[src/rtl/next_address_stack.sv]
// Next-address unit for the hotstate microsequencer: selects the next control-word address
// from halt, switch dispatch, interrupts, jump/call, return/reti or sequential increment.
// Every output is registered; one cycle from inputs to nextadr. No backpressure; ready=0 acts as reset.
module next_address_stack #(
  parameter int ADDR_WIDTH  = 8,
  parameter int STACK_DEPTH = 4,
  parameter int NUM_IRQ     = 4
) (
  input  logic                            clk,
  input  logic                            rst,
  input  logic                            i_ready,
  input  logic                            i_hlt,
  input  logic [ADDR_WIDTH-1:0]           i_address,
  input  logic [ADDR_WIDTH-1:0]           i_jmpadr,
  input  logic                            i_jadr,
  input  logic                            i_call,
  input  logic                            i_ret,
  input  logic                            i_reti,
  input  logic                            i_switch_active,
  input  logic [ADDR_WIDTH-1:0]           i_switch_adr,
  input  logic                            i_irq_en,
  input  logic [NUM_IRQ-1:0]              i_irq_req,
  input  logic [NUM_IRQ*ADDR_WIDTH-1:0]   i_irq_vec,
  output logic [ADDR_WIDTH-1:0]           o_nextadr,
  output logic [NUM_IRQ-1:0]              o_irq_ack,
  output logic                            o_in_isr,
  output logic [$clog2(STACK_DEPTH+1)-1:0] o_depth,
  output logic                            o_overflow,
  output logic                            o_underflow
);

  localparam int DW = $clog2(STACK_DEPTH + 1);
  localparam int IW = (STACK_DEPTH > 1) ? $clog2(STACK_DEPTH) : 1;

  logic [ADDR_WIDTH-1:0] r_nextadr;
  logic [ADDR_WIDTH-1:0] r_stack [STACK_DEPTH];
  logic [DW-1:0]         r_depth;
  logic [NUM_IRQ-1:0]    r_pending;
  logic [NUM_IRQ-1:0]    r_irq_ack;
  logic                  r_in_isr;
  logic                  r_overflow;
  logic                  r_underflow;

  logic [ADDR_WIDTH-1:0] w_seq;
  logic                  w_full;
  logic                  w_empty;
  logic                  w_take;
  logic [IW-1:0]         w_push_idx;
  logic [IW-1:0]         w_pop_idx;
  logic [NUM_IRQ-1:0]    w_win_oh;
  logic [ADDR_WIDTH-1:0] w_win_vec;
  logic [ADDR_WIDTH-1:0] w_nxt_adr;
  logic                  w_push;
  logic                  w_pop;
  logic                  w_isr_nxt;
  logic [NUM_IRQ-1:0]    w_ack_nxt;
  logic [NUM_IRQ-1:0]    w_clr;
  logic                  w_ovf_set;
  logic                  w_udf_set;

  assign w_seq      = i_address + ADDR_WIDTH'(1);
  assign w_full     = (r_depth == DW'(STACK_DEPTH));
  assign w_empty    = (r_depth == '0);
  assign w_push_idx = IW'(r_depth);
  assign w_pop_idx  = IW'(r_depth - DW'(1));

  // Any explicit control strobe suppresses interrupt entry; halt is handled by priority below.
  assign w_take = i_irq_en & ~r_in_isr & (|r_pending) & ~w_full &
                  ~i_jadr & ~i_ret & ~i_reti & ~i_switch_active;

  // Lowest-index pending channel wins: scan downward so the last hit is the lowest index.
  always_comb begin
    w_win_oh  = '0;
    w_win_vec = '0;
    for (int i = NUM_IRQ - 1; i >= 0; i--) begin
      if (r_pending[i]) begin
        w_win_oh    = '0;
        w_win_oh[i] = 1'b1;
        w_win_vec   = i_irq_vec[i*ADDR_WIDTH +: ADDR_WIDTH];
      end
    end
  end

  // Priority selection of next address and the stack/interrupt side effects it implies.
  always_comb begin
    w_nxt_adr = w_seq;
    w_push    = 1'b0;
    w_pop     = 1'b0;
    w_isr_nxt = r_in_isr;
    w_ack_nxt = '0;
    w_clr     = '0;
    w_ovf_set = 1'b0;
    w_udf_set = 1'b0;
    if (i_hlt) begin
      w_nxt_adr = i_address;
    end else if (i_switch_active) begin
      w_nxt_adr = i_switch_adr;
    end else if (w_take) begin
      w_push    = 1'b1;
      w_nxt_adr = w_win_vec;
      w_isr_nxt = 1'b1;
      w_clr     = w_win_oh;
      w_ack_nxt = w_win_oh;
    end else if (i_jadr) begin
      w_nxt_adr = i_jmpadr;
      if (i_call) begin
        if (!w_full) w_push = 1'b1;
        else         w_ovf_set = 1'b1;
      end
    end else if (i_reti || i_ret) begin
      if (i_reti) w_isr_nxt = 1'b0;
      if (!w_empty) begin
        w_pop     = 1'b1;
        w_nxt_adr = r_stack[w_pop_idx];
      end else begin
        w_udf_set = 1'b1;
      end
    end
  end

  // Register state; rst and ready=0 both clear everything except stack contents.
  always_ff @(posedge clk) begin
    if (rst || !i_ready) begin
      r_nextadr   <= '0;
      r_depth     <= '0;
      r_pending   <= '0;
      r_in_isr    <= 1'b0;
      r_irq_ack   <= '0;
      r_overflow  <= 1'b0;
      r_underflow <= 1'b0;
    end else begin
      r_nextadr   <= w_nxt_adr;
      r_pending   <= (r_pending | i_irq_req) & ~w_clr;
      r_in_isr    <= w_isr_nxt;
      r_irq_ack   <= w_ack_nxt;
      r_overflow  <= r_overflow | w_ovf_set;
      r_underflow <= r_underflow | w_udf_set;
      if (w_push) begin
        r_stack[w_push_idx] <= w_seq;
        r_depth             <= r_depth + DW'(1);
      end else if (w_pop) begin
        r_depth <= r_depth - DW'(1);
      end
    end
  end

  assign o_nextadr   = r_nextadr;
  assign o_irq_ack   = r_irq_ack;
  assign o_in_isr    = r_in_isr;
  assign o_depth     = r_depth;
  assign o_overflow  = r_overflow;
  assign o_underflow = r_underflow;

endmodule

[config.mk]
export PLATFORM = ihp-sg13g2
export DESIGN_NAME = next_address_stack
export DESIGN_NICKNAME = d
export VERILOG_FILES = /design/src/rtl/next_address_stack.sv
export SDC_FILE = /design/constraint.sdc
export NUM_CORES = 1
export LEC_CHECK = 0
export ABC_AREA = 1
export BUFFER_PORTS_ARGS = -buffer_cell sg13g2_buf_2
export CAP_MARGIN = 40
export CELL_PAD_IN_SITES_DETAIL_PLACEMENT = 1
export CELL_PAD_IN_SITES_GLOBAL_PLACEMENT = 1
export CORE_ASPECT_RATIO = 0.5
export CORE_MARGIN = 30
export CORE_UTILIZATION = 41
export DETAILED_ROUTE_END_ITERATION = 12
export PLACE_DENSITY_LB_ADDON = 0.3
export SLEW_MARGIN = 15
export SYNTH_ARGS = -nofsm -noshare
export SYNTH_HDL_FRONTEND = slang
export SYNTH_SLANG_ARGS = --single-unit
[constraint.sdc]
create_clock -name clk -period 1.72 [get_ports clk]
set_clock_uncertainty 0.15 [all_clocks]
set_input_delay 0.258 -clock clk [delete_from_list [all_inputs] [get_ports clk]]
set_output_delay 0.258 -clock clk [all_outputs]
set_load 0.01 [all_outputs]
==> results.tsv, run 1 <==
stage	metric	value	unit
run_status	status	finished, final reports clean	
cts	ctsResizeCount	0	
grt	grt_usage	0.0643	
detailed_routing	metal2Wirelength	7790	µm
sta	slew_violations	0	
synth	synth_cell_types	26	
worst_setup_path	arrival	1430	ps
worst_setup_path	path_class	reg -> reg	
min_path	min_path_type	in -> reg	
synth	synth_area_leader_cell	dfrbpq_1	
cts	cts_hold_buf	0	
grt	grt_pass1_vias	3395	
sta	fmax	648	MHz
pwr	total_power	2.70	mW
cts	htree_num_levels	3	
synth	syn_inst	402	
worst_setup_path	crit_chain	nor2_2 -> nand2_1 -> nand3_1 -> nor2_2 -> nand2_2 -> nand2_2 -> nand2_2 -> nor2_2 -> buf_1 -> nand2_1 -> o21ai_1	
synth	synth_seq_area_share	0.472	
detailed_routing	dr.pass1.iters	4	
pwr	powerDensity	384	mW/mm²
pwr	leakage	346	nW
detailed_routing	ant_nets	0	
worst_setup_path	endpoint_kind	flop	
worst_setup_path	path_delay_family	simple AND/OR/NAND/NOR gates	
sta	hold_violations	0	
job	drv_cap	0	
sta	slew_headroom	0.868	
sta	timing.final.crit_share	0.897	
cts	numCtsBuffers	9	
cts	post-cts-setup-buffers	0	
grt	grt_antenna_before_repair	0	
synth	yosysWarnings	1	
pwr	worst_ir_drop_vdd	6.81	mV
worst_setup_path	required	1610	ps
placed_design	place_area	0.00682	mm²
sta	fin_crit	1540	ps
grt	grt_pass1_wl	22900	µm
cts	clk_latency	180	ps
sta	setup_viol	0	
final_layout	n_fill_cell	991	
floorplanning	num_rows	21	
floorplanning	die_area	0.0322	mm²
detailed_routing	vias_per_cell	5.36	
grt	globalRouteOverflowTotal	0	
placed_design	finalWeightedCongestion	0.585	
cts	cts_tree	built	
worst_setup_path	crit_fanout	8	
worst_setup_path	slowest_stage	dfrbpq_1	
final_layout	n_antenna_cell	0	
synth	avgSynthCellArea	13.9	µm²
synth	synth_area_leaders	dfrbpq_1 47%, nand2_1 8.2%, a21oi_1 7.4%	
floorplanning	die_h	143	µm
detailed_routing	dr_total_vias	3062	
cts	clockBufferDepth	2	
detailed_routing	drc_errors	0	
floorplanning	nWellTaps	0	
final_layout	syn2layout_area_growth	25.7	%
grt	grt_max_degree	9	
synth	synth_area	0.00561	mm²
floorplanning	num_io_pins	88	
placed_design	dp_hpwl	13000	µm
sta	tightest_slew	332	ps
detailed_routing	dr_wl_metal4	453	µm
cts	clock-root-buffer	buf_8	
worst_setup_path	cp.buffers_inverters	1	
cts	clkSinkCount	54	
detailed_routing	routed_wl	15400	µm
detailed_routing	wl_metal3	7130	µm
sta	rsz0062_at_grt	false	
sta	drv_fanout	0	
cts	path_clk_slew	30	ps
sta	tns	0	ps
synth	synth_top_area_share	0.472	
detailed_routing	drtIter0Drc	133	
synth	ys_seq_elements	54	
final_layout	layout.nets	641	
detailed_routing	wl_per_cell	26.9	µm
placed_design	port-buffer-count	87	
floorplanning	fp.dieW	225	µm
worst_setup_path	start_kind	flop	
final_layout	final_area	0.00705	mm²
floorplanning	core	0.0131	mm²
final_layout	drive_above_1_share	0.194	
worst_setup_path	cpPeakStageDelay	240	ps
floorplanning	initial_core_util	0.428	
==> worst register-to-register path: cells and delay by family, from the launching register on <==
kind                   cells  stage delay (ps)
buffers and inverters      1              180
and+or+nand+nor            9              760
AOI/OAI and AO/OA          1               60
DFF                        1              240
==> report_power, final <==
part,switching (mW),internal [mW]
Clock,0.313,0.389
Sequential,0.0197,1.74
Combinational,0.144,0.104
==> worst paths after layout <==
check,from,endpoint,slack (ps),cells past startpoint
worst min-delay path,i_irq_req[2],r_pending[2],100,3
worst max register to register,o_depth[0],r_stack[0][6],180,11
worst max-delay path,o_depth[0],r_stack[0][6],180,11
worst min register to register,o_overflow,o_overflow,150,2
==> metal layers <==
layer	vias up	GRT usage	share of wire
Metal5	-	0	0
Metal2	1348	0.151	0.51
Metal1	1662	-	-
Metal3	52	0.109	0.46
Metal4	0	0.00265	0.029
==> metrics by stage <==
stage	setup slack, ps	std cells	util	hold slack, ps
final	177	571	0.538	103
after global routing	25.9	571	0.538	94.1
after CTS	157	571	0.538	93.5
after detailed placement	68.2	560	0.520	142
after global placement	92.0	560	0.520	134
after floorplan	223	455	-	127
==> kinds of logic after synthesis <==
family          share of synthesized area
buf+inv                            0.0835
simple gates                        0.261
other cells                       0.00129
xor+xnor                           0.0129
compound gates                      0.170
flops                               0.472
==> placed cells by master, fill, tap and decap left out, types with 9 or more instances in the layout <==
cell type	netlist	layout
a21oi_1	46	46
a22oi_1	23	23
buf_1	6	30
buf_2	1	88
buf_8	5	9
dfrbpq_1	54	54
inv_1	50	52
nand2_1	63	63
nand2b_1	10	10
nand3_1	18	18
nor2_1	47	47
o21ai_1	30	30
tiehi	1	54
==> registers in the layout, summed over array words and instances, names as in the netlist <==
name         count
o_in_isr         1
r_stack         32
o_overflow       1
o_nextadr        8
r_pending        4
o_underflow      1
o_irq_ack        4
o_depth          3
==> synth_stat cells, drive strengths merged <==
cell type and n:
nand2 69, dfrbpq 54, nor2 54, inv 51, a21oi 46, o21ai 30, a22oi 23, nand3 18
buf 13, nand2b 10, nand4 7, nor3 7, nor2b 5, and2 4, nor4 3, xnor2 3
xor2 2, a21o 1, nand3b 1, tiehi 1
==> layout make-up <==
class                           instances  area, µm²  area share
Tie cell                               54        392      0.0556
Clock inverter                          2       10.9     0.00155
Timing Repair Buffer                  118       1020       0.144
Multi-Input combinational cell        283       2490       0.353
Inverter                               51        283      0.0402
Clock buffer                            9        212      0.0301
Sequential cell                        54       2650       0.375
Note: power is estimated with default switching activity, not from simulation.
==> run 2: changes to the inputs <==
- ABC_CLOCK_PERIOD_IN_PS: unset -> 1720
- CORE_ASPECT_RATIO: 0.5 -> 0.75
==> run 2 against run 1 <==
  * Global-route usage increased by 0.28 points
  * Setup slack worse by 7.0 ps
  * Wire length up 3.3%
  * Register-to-register slack is essentially flat
  * Non-clock buffer count up 1
  * Cell area is 0.64% lower
  * Sequential share of layout area increased by 0.27 points
  * Sequential cell count stayed put
==> results.tsv, run 2 (synthesis gave the netlist of run 1 again) <==
stage	metric	value	unit	change
pwr	swShare	0.181		+0.00542
sta	hold_slack	41.7	ps	-61.1 ps
final_layout	layoutNonFillerInstCount	572		+0.18%
final_layout	final_common_cell	buf_2		
worst_setup_path	arrival	1510	ps	+80 ps
final_layout	layout_common_cells	94 x buf_2, 63 x nand2_1, 54 x tiehi		
detailed_routing	wl_per_cell	27.8	µm	+3.1%
pwr	powerDensity	354	mW/mm²	-7.8%
cts	clock-root-buffer	buf_4		
floorplanning	num_io_pins	88		unchanged
floorplanning	die_area	0.0315	mm²	-2.2%
cts	path_clk_slew	50	ps	+20 ps
cts	numCtsBuffers	9		unchanged
final_layout	layout.nets	642		+0.16%
pwr	p_int	2.03	mW	-9.0%
sta	fmax	645	MHz	-0.45%
pwr	seq_power_share	0.704		+0.055
placed_design	place_worst_setup_slack	-15.5	ps	-83.7 ps
worst_setup_path	cp.buffers_inverters	1		unchanged
worst_setup_path	start_kind	flop		
pwr	switching_power	0.450	mW	-5.5%
sta	setup_viol	0		unchanged
detailed_routing	dr_total_vias	3095		+1.1%
placed_design	place_inst	561		+0.18%
floorplanning	initial_core_util	0.424		-0.00329
grt	globalRouteOverflowTotal	0		unchanged
final_layout	n_fill_cell	1017		+2.6%
min_path	min_path_type	in -> reg		
worst_setup_path	path_class	reg -> reg		
detailed_routing	routed_wl	15900	µm	+3.3%
pwr	p_clk_frac	0.194		-0.065
worst_setup_path	crit_fanout	6		-2
run_status	status	finished, final reports clean		
grt	grt_pass1_vias	3459		+1.9%
worst_setup_path	slowest_stage	dfrbpq_1		
final_layout	regArea	0.00265	mm²	about the same
sta	tns	0	ps	unchanged
cts	post-cts-setup-buffers	0		unchanged
cts	clk_latency	250	ps	+70 ps
floorplanning	nWellTaps	0		unchanged
final_layout	utilization	0.530		-0.00757
detailed_routing	ant_nets	0		unchanged
placed_design	dp_hpwl	13600	µm	+4.1%
grt	grt_pass1_wl	23900	µm	+4.6%
floorplanning	num_rows	26		+24%
grt	grt_antenna_before_repair	0		unchanged
cts	clockBufferDepth	2		unchanged
sta	layout_setup_ws	170	ps	-6.97 ps
cts	htree_num_levels	3		unchanged
sta	slew_headroom	0.844		-0.0240
placed_design	place_area	0.00685	mm²	+0.40%
floorplanning	core	0.0132	mm²	+0.78%
final_layout	syn2layout_area_growth	24.9	%	
final_layout	n_antenna_cell	0		unchanged
floorplanning	fp.dieW	195	µm	-13%
placed_design	port-buffer-count	87		unchanged
final_layout	regMostFlops	r_stack		
job	drv_cap	0		unchanged
sta	hold_violations	0		unchanged
worst_setup_path	cpPeakStageDelay	270	ps	+30 ps
sta	slew_violations	0		unchanged
placed_design	finalWeightedCongestion	0.545		-6.9%
floorplanning	die_h	161	µm	+13%
sta	fin_crit	1550	ps	+6.97 ps
grt	grt_max_degree	9		unchanged
sta	drv_fanout	0		unchanged
cts	cts_tree	built		
cts	clkSinkCount	54		unchanged
detailed_routing	drtIter0Drc	182		+37%
pwr	p_comb_frac	0.102		+0.010
grt	grt_usage	0.0671		+0.00276
detailed_routing	vias_per_cell	5.41		+0.90%
pwr	worst_ir_drop_vdd	3.25	mV	-52%
sta	rsz0062_at_grt	false		
final_layout	multi_input_area	0.00249	mm²	unchanged
worst_setup_path	required	1680	ps	+70 ps
worst_setup_path	path_delay_family	simple AND/OR/NAND/NOR gates		
sta	tightest_slew	392	ps	+60.2 ps
detailed_routing	drc_errors	0		unchanged
final_layout	final_area	0.00700	mm²	-0.64%
pwr	total_power	2.48	mW	-8.3%
worst_setup_path	crit_chain	nor2_2 -> nand2_1 -> nand3_1 -> nor2_2 -> nand2_2 -> nand2_2 -> nand2_2 -> nor2_2 -> buf_1 -> nor2_1 -> a21oi_1		
final_layout	drive_above_1_share	0.208		+0.0136
sta	timing.final.crit_share	0.901		+0.00405
pwr	leakage	352	nW	+1.8%
detailed_routing	dr.pass1.iters	4		unchanged
worst_setup_path	endpoint_kind	flop		
final_layout	largest_register_ffs	32		unchanged
run 2: power groups by stage:
stage               sequential, mW  clock [mW]  combinational, mW
global route                  1.75       0.535              0.285
detailed placement            1.77           0              0.250
global placement              1.77           0              0.239
finish                        1.75       0.481              0.252
floorplan                     1.77           0              0.134
CTS                           1.75       0.501              0.251
run 2: worst paths after layout:
kind | from | to | cells after the start | slack [ps]
min | i_irq_req[2] | r_pending[2] | 3 | 40
max reg2reg | o_depth[0] | r_stack[3][1] | 11 | 170
min reg2reg | r_stack[2][4] | r_stack[2][4] | 2 | 160
max | o_depth[0] | r_stack[3][1] | 11 | 170
run 2: timing repair:
item                       in CTS  in global routing
hold buffers                    0                  0
setup endpoints to repair       0                 16
resized for setup               0                  5
run 2: cell type report:
cell class | instances | share of cell area
inverter | 51 | 0.0404
clock buffer | 9 | 0.0187
timing repair buffer | 119 | 0.150
sequential | 54 | 0.378
multi-input combinational | 283 | 0.355
clock inverter | 2 | 0.00156
tie | 54 | 0.0560
run 2: tightest hold or removal path, cell delays in order:
cell     delay [ps]
buf_2            60
inv_1            40
a21oi_1          60
run 2: routing by layer:
| metal | routed length [µm] | share of wire | vias to the layer above | global-route usage |
|---|---|---|---|---|
| Metal1 | - | - | 1655 | - |
| Metal5 | 0 | 0 | - | 0 |
| Metal3 | 7060 | 0.44 | 46 | 0.110 |
| Metal4 | 391 | 0.025 | 0 | 0 |
| Metal2 | 8430 | 0.53 | 1394 | 0.165 |
==> run 3: changes to the inputs <==
- ABC_AREA: 1 -> unset
- CORE_UTILIZATION: 41 -> 43
- SETUP_SLACK_MARGIN: unset -> 0.1
==> run 3 against run 2 <==
  * Sequential share of layout area grew 0.15 points
  * Global-route usage shrank 0.080 points
  * Worst hold slack gained 5.6 ps
  * Power grew 1.3%
  * Synthesized cell count shrank 26%
==> results.tsv, run 3 <==
stage	metric	value	unit	change
final_layout	syn2layout_area_growth	26.6	%	
grt	grt_usage	0.0663		-0.000802
floorplanning	num_rows	25		-3.8%
placed_design	dp_hpwl	12600	µm	-6.8%
sta	layout_setup_ws	206	ps	+36.4 ps
detailed_routing	vias_per_cell	5.88		+8.6%
worst_setup_path	start_kind	flop		
cts	clk_latency	240	ps	about the same
final_layout	n_fill_cell	831		-18%
pwr	powerDensity	360	mW/mm²	+1.7%
sta	drv_fanout	0		unchanged
pwr	worst_ir_drop_vdd	9.09	mV	+180%
detailed_routing	drtIter0Drc	128		-30%
floorplanning	core	0.0123	mm²	-6.9%
floorplanning	initial_core_util	0.448		+0.0237
synth	synth_common_cells	54 x dfrbpq_1, 32 x mux2_1, 19 x o21ai_1, 18 x nand2_1, 17 x a21oi_1		
floorplanning	die_area	0.0301	mm²	-4.2%
detailed_routing	dr_total_vias	2721		-12%
final_layout	n_antenna_cell	0		unchanged
min_path	min_path_type	in -> reg		
placed_design	place_worst_setup_slack	87.7	ps	+103 ps
cts	numCtsBuffers	9		unchanged
sta	tns	0	ps	unchanged
cts	clock-root-buffer	buf_4		
grt	grt_pass1_vias	2986		-14%
synth	ys_seq_elements	54		unchanged
detailed_routing	drc_errors	0		unchanged
sta	fmax	661	MHz	+2.4%
grt	grt_max_degree	9		unchanged
pwr	leakage	320	nW	-8.9%
sta	slew_violations	0		unchanged
worst_setup_path	path_class	reg -> reg		
final_layout	layout.nets	533		-17%
grt	grt_pass1_wl	22000	µm	-8.2%
synth	synth_area_leader_cell	dfrbpq_1		
sta	fin_crit	1510	ps	-36.4 ps
run_status	status	finished, final reports clean		
cts	clkSinkCount	54		unchanged
synth	synth-main-ff-cell	dfrbpq_1		
final_layout	drive_above_1_share	0.235		+0.0274
synth	yosys.cell_count.top_type	dfrbpq_1		
final_layout	largest_register_ffs	32		unchanged
synth	synth_area	0.00551	mm²	-1.7%
synth	avgSynthCellArea	18.6	µm²	+33%
sta	rsz0062_at_grt	false		
cts	cts_tree	built		
synth	synth_top_area_share	0.480		+0.00837
worst_setup_path	crit_fanout	8		+2
detailed_routing	ant_nets	0		unchanged
detailed_routing	routed_wl	14900	µm	-6.0%
grt	grt_antenna_before_repair	0		unchanged
sta	hold_violations	0		unchanged
placed_design	finalWeightedCongestion	0.544		-0.18%
floorplanning	die_h	158	µm	-2.0%
synth	synth_area_leaders	dfrbpq_1 48%, mux2_1 11%, mux4_1 5.5%		
worst_setup_path	required	1680	ps	about the same
cts	clockBufferDepth	2		unchanged
floorplanning	fp.dieW	191	µm	-2.2%
placed_design	port-buffer-count	87		unchanged
detailed_routing	dr.pass1.iters	4		unchanged
job	drv_cap	0		unchanged
synth	syn_inst	296		-26%
grt	globalRouteOverflowTotal	0		unchanged
floorplanning	nWellTaps	0		unchanged
floorplanning	num_io_pins	88		unchanged
worst_setup_path	rrSetupSlack	210	ps	+40 ps
final_layout	layout_common_cells	93 x buf_2, 54 x tiehi, 53 x dfrbpq_1		
synth	synth_cell_types	31		+19%
synth	synth_seq_area_share	0.480		+0.00837
sta	tightest_slew	262	ps	-130 ps
detailed_routing	wl_per_cell	32.2	µm	+16%
cts	cts_hold_buf	0		unchanged
final_layout	final_common_cell	buf_2		
cts	htree_num_levels	3		unchanged
sta	slew_headroom	0.896		+0.0518
cts	path_clk_slew	60	ps	about the same
sta	timing.final.crit_share	0.880		-0.0211
worst_setup_path	endpoint_kind	flop		
worst_setup_path	arrival	1470	ps	-40 ps
sta	setup_viol	0		unchanged
final_layout	regMostFlops	r_stack		
synth	yosysWarnings	1		unchanged
-- run 3: changes by cell type in the layout (fill, tap and decap cells not counted), moves of 7 or more --
cell,delta
a22oi_1,-8
nand3_1,-16
inv_1,-41
nor2_2,-7
a21oi_1,-29
mux4_1,+8
o21ai_1,-11
nand2_1,-45
nor2_1,-34
mux2_1,+32
a221oi_1,+14
-- run 3: area by class of cell --
type,count,area (µm²),area share
inverters,9,49.0,0.00703
flip-flops and latches,54,2650,0.380
tie cells,54,392,0.0562
multi-input cells,216,2700,0.387
clock buffers,9,131,0.0187
repair buffers,119,1050,0.150
clock inverters,2,10.9,0.00156
-- run 3: what timing repair did --
item	4_1_cts	5_1_grt
resized for setup	0	3
setup buffers	0	0
endpoints found under the setup margin	0	13
-- run 3: kinds of logic (layout without fill, tap and decap cells) --
family                 count (synthesis)  count (layout)  share of synthesized area
AND/OR/NAND/NOR                       97              97                      0.166
flip-flops                            54              54                      0.480
XOR/XNOR                               7               7                     0.0184
AO/OA/AOI/OAI                         72              72                      0.142
other                                  1              54                    0.00132
buffers and inverters                 25             139                     0.0310
multiplexers                          40              40                      0.161
-- run 3: layer usage --
layer / up-vias / part of all wire / routed length (µm) / track usage
Metal5: - / 0 / 0 / 0
Metal4: 0 / 0.010 / 153 / 0
Metal3: 37 / 0.44 / 6520 / 0.104
Metal2: 1262 / 0.55 / 8250 / 0.169
Metal1: 1422 / - / - / -
-- run 3: worst max-delay path, cell delays in order, from the launching register on --
cell and delay [ps]:
dfrbpq_1 250, nor4_2 70, buf_1 90, nor4_2 150
buf_1 130, nand2_1 80, buf_2 130, buf_2 130
nor2_1 100, a221oi_1 90
-- run 3: path summary, 6_finish.rpt --
path                startpoint           end  depth (start not counted)
setup / recovery  r_pending[1]  o_nextadr[0]                          9
hold reg to reg    o_underflow   o_underflow                          2
hold / removal    i_irq_req[0]  r_pending[0]                          3
setup reg to reg  r_pending[1]  o_nextadr[0]                          9
-- run 3: per-stage QoR --
stage | total power, mW | cells | util | instance area (µm²) | hold WS, ps
6_report | 2.51 | 463 | 0.567 | 6970 | 47.3
5_1_grt | 2.60 | 463 | 0.567 | 6970 | 27.9
4_1_cts | 2.52 | 463 | 0.566 | 6960 | 37.4
3_5_place_dp | 2.06 | 452 | 0.555 | 6820 | 148
3_3_place_gp | 2.05 | 452 | 0.555 | 6820 | 125
2_1_floorplan | 1.94 | 349 | - | 5890 | 137
-- run 3: power by group --
part	internal (mW)	total [mW]	switching [mW]
Sequential	1.76	1.78	0.0197
Combinational	0.119	0.250	0.132
Clock	0.197	0.479	0.282
